===== config.mk =====
export PLATFORM = asap7
export DESIGN_NAME = string_detect
export DESIGN_NICKNAME = d
export VERILOG_FILES = /design/src/rtl/str_pkg.sv /design/src/rtl/sat_counter.sv /design/src/rtl/string_detect.sv
export SDC_FILE = /design/constraint.sdc
export NUM_CORES = 1
export LEC_CHECK = 0
export BUFFER_PORTS_ARGS = -buffer_cell BUFx2_ASAP7_75t_R
export CAP_MARGIN = 20
export CELL_PAD_IN_SITES_DETAIL_PLACEMENT = 1
export CELL_PAD_IN_SITES_GLOBAL_PLACEMENT = 1
export CORE_AREA = 1.5 1.5 5.6 5.8
export CORNER = TC
export CTS_BUF_LIST = BUFx4_ASAP7_75t_R
export CTS_CLUSTER_DIAMETER = 30
export CTS_CLUSTER_SIZE = 30
export DETAILED_ROUTE_END_ITERATION = 10
export DIE_AREA = 0 0 7.1 7.3
export HOLD_SLACK_MARGIN = 15.0
export PLACE_DENSITY_LB_ADDON = 0.12
export SYNTH_ARGS = -nofsm -noshare
export SYNTH_HDL_FRONTEND = slang
export SYNTH_HIERARCHICAL = 1
export SYNTH_MINIMUM_KEEP_SIZE = 0
export SYNTH_SLANG_ARGS = --single-unit

===== constraint.sdc =====
# times in ps, capacitances in fF
create_clock -name clk -period 350 [get_ports clk]
set_input_delay 35 -clock clk [delete_from_list [all_inputs] [get_ports clk]]
set_output_delay 35 -clock clk [all_outputs]
set_load 10 [all_outputs]

===== src/rtl/str_pkg.sv =====
// str_pkg: shared types and constants for string_detect, plus the elaboration-time KMP table builder
package str_pkg;
  typedef enum logic [1:0] {P0, P1, P2, P3} state_t;
  localparam logic [3:0] DEF_PATTERN = 4'b1011;
  localparam int DEF_CNT_W = 8;
  // Returns the next-state table indexed by {state, bit}, 2 bits per entry.
  // For each (k, b) the received string is the k-bit matched prefix followed by b;
  // the entry is the longest j<=3 whose last j received bits equal the first j pattern bits.
  // A full match falls back to the longest proper border (overlap) or to P0.
  function automatic logic [15:0] build_table(logic [3:0] p, bit ov);
    logic [15:0] t;
    logic [3:0] s;
    int best;
    bit ok;
    t = '0;
    for (int k = 0; k < 4; k++) begin
      for (int b = 0; b < 2; b++) begin
        s = '0;
        for (int i = 0; i < k; i++) s[i] = p[3-i];
        s[k] = (b == 1);
        best = 0;
        for (int j = 1; j <= 3; j++) begin
          if (j <= k + 1) begin
            ok = 1'b1;
            for (int i = 0; i < j; i++) if (s[k+1-j+i] != p[3-i]) ok = 1'b0;
            if (ok) best = j;
          end
        end
        if (k == 3 && s[3] == p[0] && !ov) best = 0;
        t[(k*2+b)*2 +: 2] = 2'(best);
      end
    end
    return t;
  endfunction
endpackage


===== src/rtl/sat_counter.sv =====
// sat_counter: saturating up-counter with synchronous clear
// Ports: clk, rst (sync active-high), inc_i (count up), clr_i (zero, beats inc_i), count_o
module sat_counter #(
  parameter int W = 8
) (
  input  logic         clk,
  input  logic         rst,
  input  logic         inc_i,
  input  logic         clr_i,
  output logic [W-1:0] count_o
);
  logic [W-1:0] count_q, count_d;
  always_comb count_d = clr_i ? '0 : (inc_i && !(&count_q)) ? count_q + 1'b1 : count_q;
  always_ff @(posedge clk) begin
    if (rst) count_q <= '0;
    else count_q <= count_d;
  end
  assign count_o = count_q;
endmodule


===== src/rtl/string_detect.sv =====
// string_detect: serial 4-bit pattern detector with KMP fallback and optional match counter
// Ports: clk, rst (sync active-high), sin/sin_valid (serial input), clear (zero match_count),
//        match (1-cycle pulse), match_count (saturating), prefix_len (matched prefix, debug)
// Build option: STRING_DETECT_COUNT_EN builds the match counter; otherwise match_count is 0.
module string_detect
  import str_pkg::*;
#(
  parameter logic [3:0] PATTERN = DEF_PATTERN,
  parameter bit         OVERLAP = 1'b1,
  parameter int         CNT_W   = DEF_CNT_W
) (
  input  logic             clk,
  input  logic             rst,
  input  logic             sin,
  input  logic             sin_valid,
  input  logic             clear,
  output logic             match,
  output logic [CNT_W-1:0] match_count,
  output logic [1:0]       prefix_len
);
  localparam logic [15:0] NXT = build_table(PATTERN, OVERLAP);
  state_t state_q, state_d;
  logic match_q, hit;
  always_comb begin
    hit = sin_valid && state_q == P3 && sin == PATTERN[0];
    state_d = sin_valid ? state_t'(NXT[{state_q, sin, 1'b0} +: 2]) : state_q;
  end
  always_ff @(posedge clk) begin
    if (rst) begin
      state_q <= P0;
      match_q <= 1'b0;
    end else begin
      state_q <= state_d;
      match_q <= hit;
    end
  end
  assign match = match_q;
  assign prefix_len = state_q;
`ifdef STRING_DETECT_COUNT_EN
  sat_counter #(.W(CNT_W)) u_cnt (
    .clk(clk),
    .rst(rst),
    .inc_i(hit),
    .clr_i(clear),
    .count_o(match_count)
  );
`else
  logic unused_clear;
  assign unused_clear = clear;
  assign match_count = '0;
`endif
endmodule


==> impl.org, run 1 <==
** Status
- Outcome :: finished clean

** CTS
- For this design, the sink count on the clock tree is 3.
- Clock edge transition at the registers on the reported setup and hold paths :: 10 ps
- TritonCTS clock tree :: built
- In this run the number of H-tree levels came out at 1.
- Counting the buffers created by CTS gives 3.
- The cell sitting at the root of the clock tree is a BUFx4_ASAP7_75t_R.
- After clock tree synthesis, the repair step resized 0 gates.
- Maximum root-to-sink buffer count :: 2
- Clock insertion delay at the later pin of the skew report :: 44 ps

** Power and ir drop
- Power per cell area :: 11800 mW/mm²
- The analysis attributes to cell leakage a power of 2.51 nW.
- Largest voltage drop on the vdd net :: 2.16 mV

** Worst setup path
- The worst setup path is captured at a primary output.
- Signal arrival time at the worst endpoint :: 161 ps
- At the worst endpoint, the required time is 315 ps.
- The critical path in this run is classified as reg2out.
- STA classifies the critical path startpoint as a flip-flop.
- Top fanout value on the critical path :: 3

** GRT
- Largest net degree at the start of global routing :: 5
- Residual overflow from global routing :: 0
- Global routing used 1.66% of the available tracks.
- Vias in the first global route :: 213
- The first global-routing pass estimated 89 µm of wire.

** Floorplan
- The core region is 16.4 µm².
- Starting Density :: 14.8%
- The die covers 51.8 µm².
- For this design the top-level I/O count stands at 16.
- Floorplan die height :: 7.30 µm
- Chip Width :: 7.10 µm
- The floorplan has 15 rows.

** Logic synthesis
- After Yosys synthesis, and, or, nand and nor cells account for 15.0% of the synthesized area.
- After synthesis, flip-flops and latches occupy 35.9% of the total area.
- Largest family of logic cells by synthesized area :: buffers and inverters
- Summing the areas of all xor and xnor instances in the mapped netlist gives 0% of the synthesized area.
- After synthesis the netlist holds a flip-flop and latch count of 3.
- Complex-gate fraction of the synthesized area :: 13.2%
- Synthesized-area fraction occupied by adder cells :: 0%
- Synthesis warning total :: 32
- Synthesis produced 24 cells.
- Synth Cell Area :: 2.44 µm²
- After synthesis, the netlist uses 11 different library cells.
- Each instance of the synthesized netlist takes up on average 0.101 µm².

** Timing
- The final hold violation count came to 0.
- For the pin with the worst max-slew slack, the measured transition is 51.5 ps.
- Post-route fraction of the period consumed by the critical path :: 56.1%
- The final count of pins violating max slew was 0.
- TNS Setup :: 0 ps
- In this run the tightest slew margin relative to its limit is 83.9%.
- Counting I/O delays and the setup requirement, the final critical path takes 196 ps.
- Clock Skew :: 0.813 ps
- Setup-failing EPs final :: 0
- Unrepaired setup endpoints after global routing :: no
- F_max :: 5090 MHz
- Worst Hold Margin :: 15.8 ps

** Cells and area
- 0 antenna diodes ended up in the layout.
- Leaving out fill and tap cells, the most frequent cell in the layout is TIELOx1_ASAP7_75t_R.
- The area growth from synthesis to layout is 62.3%.
- For this run, the post-layout net count is 40.
- Commonest non-fill, non-tap cells in the layout :: TIELOx1_ASAP7_75t_R (8), BUFx2_ASAP7_75t_R (7), BUFx4_ASAP7_75t_R (4)
- The layout has 106 filler cells.
- Fraction of final layout cells with drive strength greater than 1 :: 41.2%

** Placement
- During placement, the flow inserted port buffers numbering 6.
- DPL Wire Length :: 52.5 µm
- At the end of routability-driven placement, the weighted congestion stood at 0.458.

** Run
- Maximum Capacitance Violations :: 0

** Worst hold path
- The worst hold path belongs to the class in2reg.

** Routing
- Final antenna-violating net count :: 0
- Routed WL per cell :: 0.953 µm
- Vias per std cell :: 3.14
- After the first detailed-routing iteration, the DRC count stood at 4.
- Via Count :: 201
- Number of remaining DRC errors :: 0
- The pre-antenna-repair detailed-routing pass consisted of 2 iterations.
- Total Wirelength :: 61 µm
==> worst max-delay path, stage by stage, from the launching register on <==
cell and delay [ps]:
DFFHQNx1_ASAP7_75t_R 61, INVx2_ASAP7_75t_R 16, BUFx2_ASAP7_75t_R 39
==> area by class of cell <==
| cell class | count | area, µm² | area share, % |
|---|---|---|---|
| Clock buffer | 4 | 0.408 | 10.3 |
| Tap cell | 30 | 0.875 | 22.1 |
| Sequential cell | 3 | 0.875 | 22.1 |
| Timing Repair Buffer | 7 | 0.510 | 12.9 |
| Inverter | 5 | 0.248 | 6.27 |
| Multi-Input combinational cell | 7 | 0.685 | 17.3 |
| Tie cell | 8 | 0.350 | 8.86 |
==> sequential cells by signal (all words and copies together), names as in the netlist <==
signal and flops:
prefix_len 2, match 1
==> worst paths after layout <==
| kind | slack (ps) | depth (start not counted) | from | end |
|---|---|---|---|---|
| worst min register to register | 73 | 2 | prefix_len[1]$_SDFFE_PP0P_ | match$_SDFF_PP0_ |
| worst max register to register | 226 | 2 | prefix_len[0]$_SDFFE_PP0P_ | prefix_len[1]$_SDFFE_PP0P_ |
| worst min-delay path | 16 | 2 | sin | match$_SDFF_PP0_ |
| worst max-delay path | 154 | 2 | prefix_len[0]$_SDFFE_PP0P_ | prefix_len[0] |
==> through the flow <==
step	cell area (µm²)	cells	power, mW	setup WS, ps	util (%)
after floorplan	2.74	31	0.0210	200	-
after global placement	3.47	59	0.0210	201	21.2
after detailed placement	3.47	59	0.0210	201	21.2
after CTS	3.95	64	0.0469	153	24.1
after global routing	3.95	64	0.0483	150	24.1
final	3.95	64	0.0466	154	24.1
==> power breakdown <==
| part | switching [mW] | internal, mW | leakage [nW] |
|---|---|---|---|
| clock | 0.00540 | 0.0202 | 0.477 |
| sequential | 0.000355 | 0.0107 | 0.667 |
| combinational | 0.00843 | 0.00161 | 1.36 |
==> kinds of logic (layout without fill, tap and decap cells) <==
logic type,after synthesis,after routing
flops,3,3
simple gates,4,4
buf+inv,13,16
other cells,1,8
compound gates,3,3
==> cells in the mapped netlist <==
cell,count,area [µm²]
DFFHQNx1_ASAP7_75t_R,3,0.875
BUFx2_ASAP7_75t_R,8,0.583
AO32x1_ASAP7_75t_R,1,0.117
INVx1_ASAP7_75t_R,3,0.131
NAND2x1_ASAP7_75t_R,1,0.0875
INVx2_ASAP7_75t_R,2,0.117
AND4x1_ASAP7_75t_R,1,0.102
OA211x2_ASAP7_75t_R,1,0.117
NOR2x1_ASAP7_75t_R,2,0.175
TIELOx1_ASAP7_75t_R,1,0.0437
AO21x1_ASAP7_75t_R,1,0.0875
==> timing repair <==
action                                  in CTS  in global routing
endpoints found under the hold margin        1                  0
hold buffers                                 1                  0
setup buffers                                0                  0
endpoints found under the setup margin       0                  0
==> routing by layer <==
metal  vias up  track usage [%]  wire (µm)
M3          20             2.84         29
M1          77                -          -
M6           0                0          0
M5           0             2.37         11
M2          89             2.17         16
M7           -                0          0
M4          15             1.05          3
Note: power is estimated with default switching activity, not from simulation.
==> run 2, diff against run 1 <==
Clock period 350 ps to 178 ps, I/O delays scaled along.
==> impl.org, run 2 (same netlist as run 1, synthesis figures left out) <==
** Cells and area
- Commonest non-fill, non-tap cells in the layout :: BUFx2_ASAP7_75t_R (10), TIELOx1_ASAP7_75t_R (8), BUFx4_ASAP7_75t_R (4) (was TIELOx1_ASAP7_75t_R (8), BUFx2_ASAP7_75t_R (7), BUFx4_ASAP7_75t_R (4))
- Area growth from synthesis to final layout :: 74.8% (was 62.3%)
- Fraction of final layout cells with drive strength greater than 1 :: 47.4% (was 41.2%)
- The filler-free cell count of the finished design is 68 (was 64).
- The number of flip-flops in the largest register is 2 (unchanged).
- The total inserted antenna cells is 0 (unchanged).
- Leading cell type in the layout, fill and taps excluded :: BUFx2_ASAP7_75t_R (was TIELOx1_ASAP7_75t_R)
- Number of nets in the final layout :: 44 (was 40)

** Worst setup path
- The maximum fanout count along the critical path was 3 (unchanged).
- The required time at the endpoint of the critical path was 160 ps (was 315 ps).
- The number of cells on the worst reg-to-reg path came to 3 (was 2).
- Delay contributed by the slowest stage of the critical path :: 61 ps (about the same)
- The data arrival time at the worst-slack endpoint is 154 ps (was 161 ps).
- CP cell instances: INVx2 -> BUFx3 (was INVx2 -> BUFx2).
- The slowest library cell on the worst path is DFFHQNx1_ASAP7_75t_R (unchanged).
- Critical Setup Path Class :: reg2out (unchanged)
- The kind of capture point of the worst setup path is a primary output (unchanged).
- The register-to-register path setup slack is 44 ps (was 226 ps).
- Type of origin of the critical path :: flip-flop (unchanged)

** Floorplan
- The floorplan die area was 51.8 µm² (unchanged).
- Chip Width :: 7.10 µm (unchanged)
- The site row count is 15 (unchanged).
- Boundary pin count :: 16 (unchanged)
- Floorplan die height :: 7.30 µm (unchanged)
- The starting density of the core was 14.8% (unchanged).
- The placeable core region was 16.4 µm² (unchanged).

** Worst hold path
- The path type of the worst min-delay path is in2reg (unchanged).
- Count of cells along the worst hold path :: 3 (was 2)

** Placement
- Cell count after placement :: 59 (unchanged)
- I/O Buffers :: 6 (unchanged)
- Final Wtd Congestion :: 0.458 (unchanged)
- DPL Wire Length :: 52.5 µm (unchanged)

** Power and ir drop
- Sequential share of power :: 23.3% (was 23.6%)
- Proportion of power drawn by the clock network :: 54.0% (was 54.8%)
- The internal portion of total power was 0.0648 mW (was 0.0324 mW).
- The peak supply drop was 4.22 mV (was 2.16 mV).
- Net Sw Frac :: 30.3% (was 30.4%)
- The standby leakage power came to 2.89 nW (was 2.51 nW).
- The share of power burned in combinational logic came to 22.7% (was 21.5%).
- Power per cell area :: 21800 mW/mm² (was 11800 mW/mm²)
- The reported net switching power is 0.0282 mW (was 0.0142 mW).

** CTS
- The cell chosen for the clock root was BUFx4_ASAP7_75t_R (unchanged).
- Clock insertion delay at the later pin of the skew report :: 44 ps (about the same)
- The number of buffers created by CTS was 3 (unchanged).
- The clock slew seen by the registers of the worst setup and hold paths came to 10 ps (about the same).
- The sink count of the clock tree came to 3 (unchanged).
- Maximum root-to-sink buffer count :: 2 (unchanged)
- CTS H-tree depth :: 1 (unchanged)
- The CTS tree is built (unchanged).

** Timing
- F_max :: 5810 MHz
- Slew at the pin closest to its max-slew limit :: 51.2 ps (was 51.5 ps)
- The worst path uses 96.7% of the clock period.
- The worst hold-check slack came to 23.4 ps (was 15.8 ps).
- Final Max Slew Viols :: 0 (unchanged)
- TNS Setup :: 0 ps (unchanged)
- The relative slew slack was 84.0% (was 83.9%).
- Setup-failing EPs final :: 0 (unchanged)
- Hold violation total from the final report :: 0 (unchanged)
- Clock Skew :: 0.815 ps (was 0.813 ps)
- Unrepaired setup endpoints after global routing: no (unchanged).
- Final critical path time including I/O delays and setup :: 172 ps

** GRT
- The total congestion overflow after global routing came to 0 (unchanged).
- Combined global-route utilization of all metal layers :: 1.78% (was 1.66%)
- Largest net degree at the start of global routing :: 5 (unchanged)
- The number of global-route vias before repair was 233 (was 213).
- The global-route wire length before repair came to 95 µm (was 89 µm).

** Routing
- The number of remaining DRC errors is 0 (unchanged).
- The final routed wirelength across all metal layers came to 65 µm (was 61 µm).
- The wire length on M4 was 2 µm (was 3 µm).
- Via Count :: 225 (was 201)
- Vias per std cell :: 3.31 (was 3.14)
- The count of routing violations after the opening detailed-route iteration was 0 (was 4).
- The M2 routed wirelength after detailed routing was 18 µm (was 16 µm).
- The mean routed wirelength per cell is 0.956 µm (was 0.953 µm).
- The post-detailed-route count of antenna-violating nets was 0 (unchanged).
- M3 Wirelength :: 31 µm (was 29 µm)
- Number of search-and-repair iterations in the first detailed-routing pass :: 1 (was 2)

** Run
- The number of violations of the max-capacitance limit was 0 (unchanged).

** Status
- Outcome :: finished clean (unchanged)
run 2: cell types whose count changed in the layout (fill, tap and decap cells not counted), sizes merged:
cell  previous run  this run
BUF             11        15
run 2: timing repair:
action | 4_1_cts | 5_1_grt
setup buffers | 0 | 0
endpoints found under the hold margin | 3 | 0
setup endpoints to repair | 1 | 0
hold buffers | 5 | 0
resized for setup | 1 | 0
run 2: per-stage QoR:
stage | util (%) | area (µm²) | setup slack [ps] | total power, mW
floorplan | - | 2.74 | 28.1 | 0.0413
global placement | 21.2 | 3.47 | 45.9 | 0.0414
detailed placement | 21.2 | 3.47 | 46.6 | 0.0413
CTS | 26.0 | 4.26 | 5.77 | 0.0936
global route | 26.0 | 4.26 | 1.69 | 0.0964
finish | 26.0 | 4.26 | 5.89 | 0.0930
run 2: power groups by stage:
| stage | sequential (mW) | combinational [mW] | clock [mW] |
|---|---|---|---|
| final | 0.0217 | 0.0211 | 0.0502 |
| after global routing | 0.0217 | 0.0217 | 0.0530 |
| after CTS | 0.0217 | 0.0209 | 0.0511 |
| after detailed placement | 0.0221 | 0.0192 | 0 |
| after global placement | 0.0222 | 0.0192 | 0 |
| after floorplan | 0.0221 | 0.0192 | 0 |
run 2: final timing paths:
kind | start | end
worst max register to register | prefix_len[0]$_SDFFE_PP0P_ | match$_SDFF_PP0_
worst min register to register | prefix_len[1]$_SDFFE_PP0P_ | prefix_len[1]$_SDFFE_PP0P_
worst max-delay path | prefix_len[0]$_SDFFE_PP0P_ | prefix_len[0]
worst min-delay path | sin_valid | prefix_len[1]$_SDFFE_PP0P_
run 2: area by class of cell:
| type | count | area, µm² |
|---|---|---|
| fill | 108 | 12.1 |
| tap | 30 | 0.875 |
| timing repair buffer | 11 | 0.816 |
| inverter | 5 | 0.248 |
| tie | 8 | 0.350 |
| sequential | 3 | 0.875 |
| clock buffer | 4 | 0.408 |
| multi-input combinational | 7 | 0.685 |
run 2: metal layers:
metal | up-vias | global-route usage [%] | part of all wire, %
M7 | - | 0 | 0
M6 | 0 | 0 | 0
M5 | 0 | 2.63 | 20
M4 | 17 | 0.973 | 3.1
M3 | 21 | 3.22 | 48
M2 | 102 | 2.24 | 28
M1 | 85 | - | -
run 2: critical path: cells and delay by family (launching register included):
family,cells,cell delay (ps)
flip-flops,1,61
buffers and inverters,2,48
==> run 3, diff against run 2 <==
Clock period 178 ps to 140 ps, I/O delays scaled along.
==> impl.org, run 3 (same netlist as run 1, synthesis figures left out) <==
** Worst setup path
- Origin of the critical flop-to-flop path :: prefix_len[0]$_SDFFE_PP0P_ (unchanged)
- The required time at the endpoint of the critical path was 126 ps (was 160 ps).
- The number of cells on the worst reg-to-reg path came to 3 (unchanged).
- Launch point of the worst path :: prefix_len[0]$_SDFFE_PP0P_ (unchanged)
- The worst flop-to-flop path endpoint is prefix_len[1]$_SDFFE_PP0P_ (was match$_SDFF_PP0_).
- The element type at the critical path start is a flip-flop (unchanged).
- The worst setup path endpoint was prefix_len[0] (unchanged).
- Signal arrival time at the worst endpoint :: 141 ps (was 154 ps)
- The worst setup path category was reg2out (unchanged).
- The register-to-register path setup slack came to -1 ps (was 44 ps).
- The maximum fanout count along the critical path is 2 (was 3).
- Crit path capture type :: primary output (unchanged)

** Cells and area
- Final Instance Area :: 4.80 µm² (was 4.26 µm²)
- The number of flip-flops in the largest register is 2 (unchanged).
- Number of antenna diodes :: 0 (unchanged)
- The area added between synthesis and finish was 97.0% (was 74.8%).
- Commonest non-fill, non-tap cells in the layout: TIELOx1_ASAP7_75t_R (8), BUFx2_ASAP7_75t_R (8), BUFx4_ASAP7_75t_R (4) (was BUFx2_ASAP7_75t_R (10), TIELOx1_ASAP7_75t_R (8), BUFx4_ASAP7_75t_R (4)).
- The net total in the final layout is 47 (was 44).
- The ratio of cells with drive above 1 in the final layout came to 53.7% (was 47.4%).
- The utilization after layout was 29.2% (was 26.0%).

** Routing
- M4 Wirelength :: 6 µm (was 2 µm)
- Post-route M2 wirelength :: 17 µm (was 18 µm)
- Via Count :: 221 (was 225)
- The final routed wirelength across all metal layers is 73 µm (was 65 µm).
- Final antenna-violating net count :: 0 (unchanged)
- The number of remaining DRC errors came to 0 (unchanged).
- The sum of M3 wire segment lengths after detailed routing was 38 µm (was 31 µm).
- The count of routing violations after the opening detailed-route iteration was 4 (was 0).
- Routed WL per cell :: 1.03 µm (was 0.956 µm)
- The count of TritonRoute iterations in the first routing pass came to 2 (was 1).
- The via density per instance was 3.11 (was 3.31).

** Placement
- The global placement routability congestion was 0.458 (unchanged).
- The estimated wirelength of the detail-placed design came to 54.3 µm (was 52.5 µm).
- The pre-CTS setup slack is 11.5 ps (was 46.6 ps).
- Total cell area at the placement stage :: 3.48 µm² (was 3.47 µm²)
- I/O Buffers :: 6 (unchanged)

** Floorplan
- The y dimension of the die came to 7.30 µm (unchanged).
- The x dimension of the die came to 7.10 µm (unchanged).
- Starting Density :: 14.8% (unchanged)
- The placeable core region came to 16.4 µm² (unchanged).
- Count of standard-cell rows :: 15 (unchanged)
- Full die area :: 51.8 µm² (unchanged)
- The I/O pin total came to 16 (unchanged).

** GRT
- The M4 layer usage reported by global route came to 1.22% (was 0.973%).
- Wire length of the first global-routing pass :: 116 µm (was 95 µm)
- The M3 routing resource usage after global routing was 4.35% (was 3.22%).
- Largest net degree at the start of global routing :: 5 (unchanged)
- The layer with the highest usage is M3 (unchanged).
- Combined global-route utilization of all metal layers :: 2.17% (was 1.78%)
- M2 track demand over resource :: 2.45% (was 2.24%)
- Vias in the first global route :: 259 (was 233)
- The total congestion overflow after global routing is 0 (unchanged).

** Timing
- The post-route setup TNS is -29.1 ps (was 0 ps).
- The final count of pins violating max slew is 0 (unchanged).
- The relative slew slack was 89.2% (was 84.0%).
- Unrepaired setup endpoints after global routing :: yes (was no)
- For this run, the top clock speed supported by timing is 6450 MHz.
- Setup-failing EPs final :: 4 (was 0)
- Post-route fraction of the period consumed by the critical path :: 111%
- The slew at the pin with the worst max-slew slack is 34.7 ps (was 51.2 ps).
- Hold violation total from the final report :: 0 (unchanged)
- The worst setup skew after layout is 0.955 ps (was 0.815 ps).
- The worst-case setup margin in the final layout was -14.9 ps (was 5.89 ps).
- After layout, the minimum clock period comes to 155 ps.

** CTS
- The number of buffers created by CTS is 3 (unchanged).
- The maximum clock insertion buffer count came to 2 (unchanged).
- Clk Tree Root Cell :: BUFx4_ASAP7_75t_R (unchanged)
- The clock slew seen by the registers of the worst setup and hold paths is 10 ps (about the same).
- The latest clock arrival within the worst-skew pair is 44 ps (about the same).
- The H-tree depth reported by CTS was 1 (unchanged).
- The CTS tree is built (unchanged).
- The sink count of the clock tree is 3 (unchanged).

** Power and ir drop
- Gate power share :: 25.5% (was 22.7%)
- The total power density per cell area came to 25500 mW/mm² (was 21800 mW/mm²).
- Proportion of power drawn by the clock network :: 52.1% (was 54.0%)
- The power consumption is 0.123 mW (was 0.0930 mW).
- The reported net switching power was 0.0370 mW (was 0.0282 mW).
- The standby leakage power was 4.01 nW (was 2.89 nW).
- The internal portion of total power was 0.0855 mW (was 0.0648 mW).
- The peak supply drop is 3.88 mV (was 4.22 mV).
- The switching fraction of total power came to 30.2% (was 30.3%).
- The sequential power share came to 22.4% (was 23.3%).

** Run
- The number of violations of the max-capacitance limit is 0 (unchanged).

** Status
- Failing checks :: negative setup slack
- Outcome: complete, but fails checks (was finished clean).

** Worst hold path
- Hold WC Path Type :: in2reg (unchanged)
run 3: final cells by class:
class	count	area, µm²
timing repair buffer	14	1.28
tap	30	0.875
sequential	3	0.875
tie	8	0.350
fill	113	11.6
inverter	5	0.262
clock buffer	4	0.408
multi-input combinational	7	0.744
run 3: stage by stage:
| step | hold slack [ps] | std cells |
|---|---|---|
| floorplan | 16.8 | 31 |
| global placement | 40.1 | 59 |
| detailed placement | 39.6 | 59 |
| CTS | 16.7 | 71 |
| global route | 18.6 | 71 |
| finish | 17.4 | 71 |
run 3: how the worst min path moves through the flow:
stage | start | endpoint | slack [ps] | cells after the start
CTS | sin_valid | prefix_len[1]$_SDFFE_PP0P_ | 17 | 3
finish | sin_valid | prefix_len[1]$_SDFFE_PP0P_ | 17 | 3
global route | sin_valid | prefix_len[1]$_SDFFE_PP0P_ | 19 | 3
detailed placement | sin_valid | match$_SDFF_PP0_ | 40 | 2
floorplan | sin_valid | match$_SDFF_PP0_ | 17 | 1
global placement | sin_valid | match$_SDFF_PP0_ | 40 | 2
run 3: per-layer routing:
layer	share of wire, %	vias up
M2	23	94
M7	0	-
M1	-	91
M4	8.2	16
M3	52	20
M5	16	0
M6	0	0
run 3: critical path, stage by stage, from the launching register on:
cell and delay [ps]:
DFFHQNx1_ASAP7_75t_R 59, INVx3_ASAP7_75t_R 13, BUFx6f_ASAP7_75t_R 23
run 3: power groups by stage:
stage	Sequential [mW]	Clock, mW	Combinational, mW
after floorplan	0.0282	0	0.0245
after detailed placement	0.0283	0	0.0244
after CTS	0.0274	0.0643	0.0306
final	0.0274	0.0639	0.0312
after global routing	0.0274	0.0672	0.0322
after global placement	0.0283	0	0.0245
run 3: timing repair:
item                                   4_1_cts  5_1_grt
endpoints found under the hold margin        3        0
pin swaps                                    0        2
hold buffers                                 5        0
setup endpoints to repair                    3        4
setup buffers                                3        1
gates cloned                                 0        0
resized for setup                            9        1
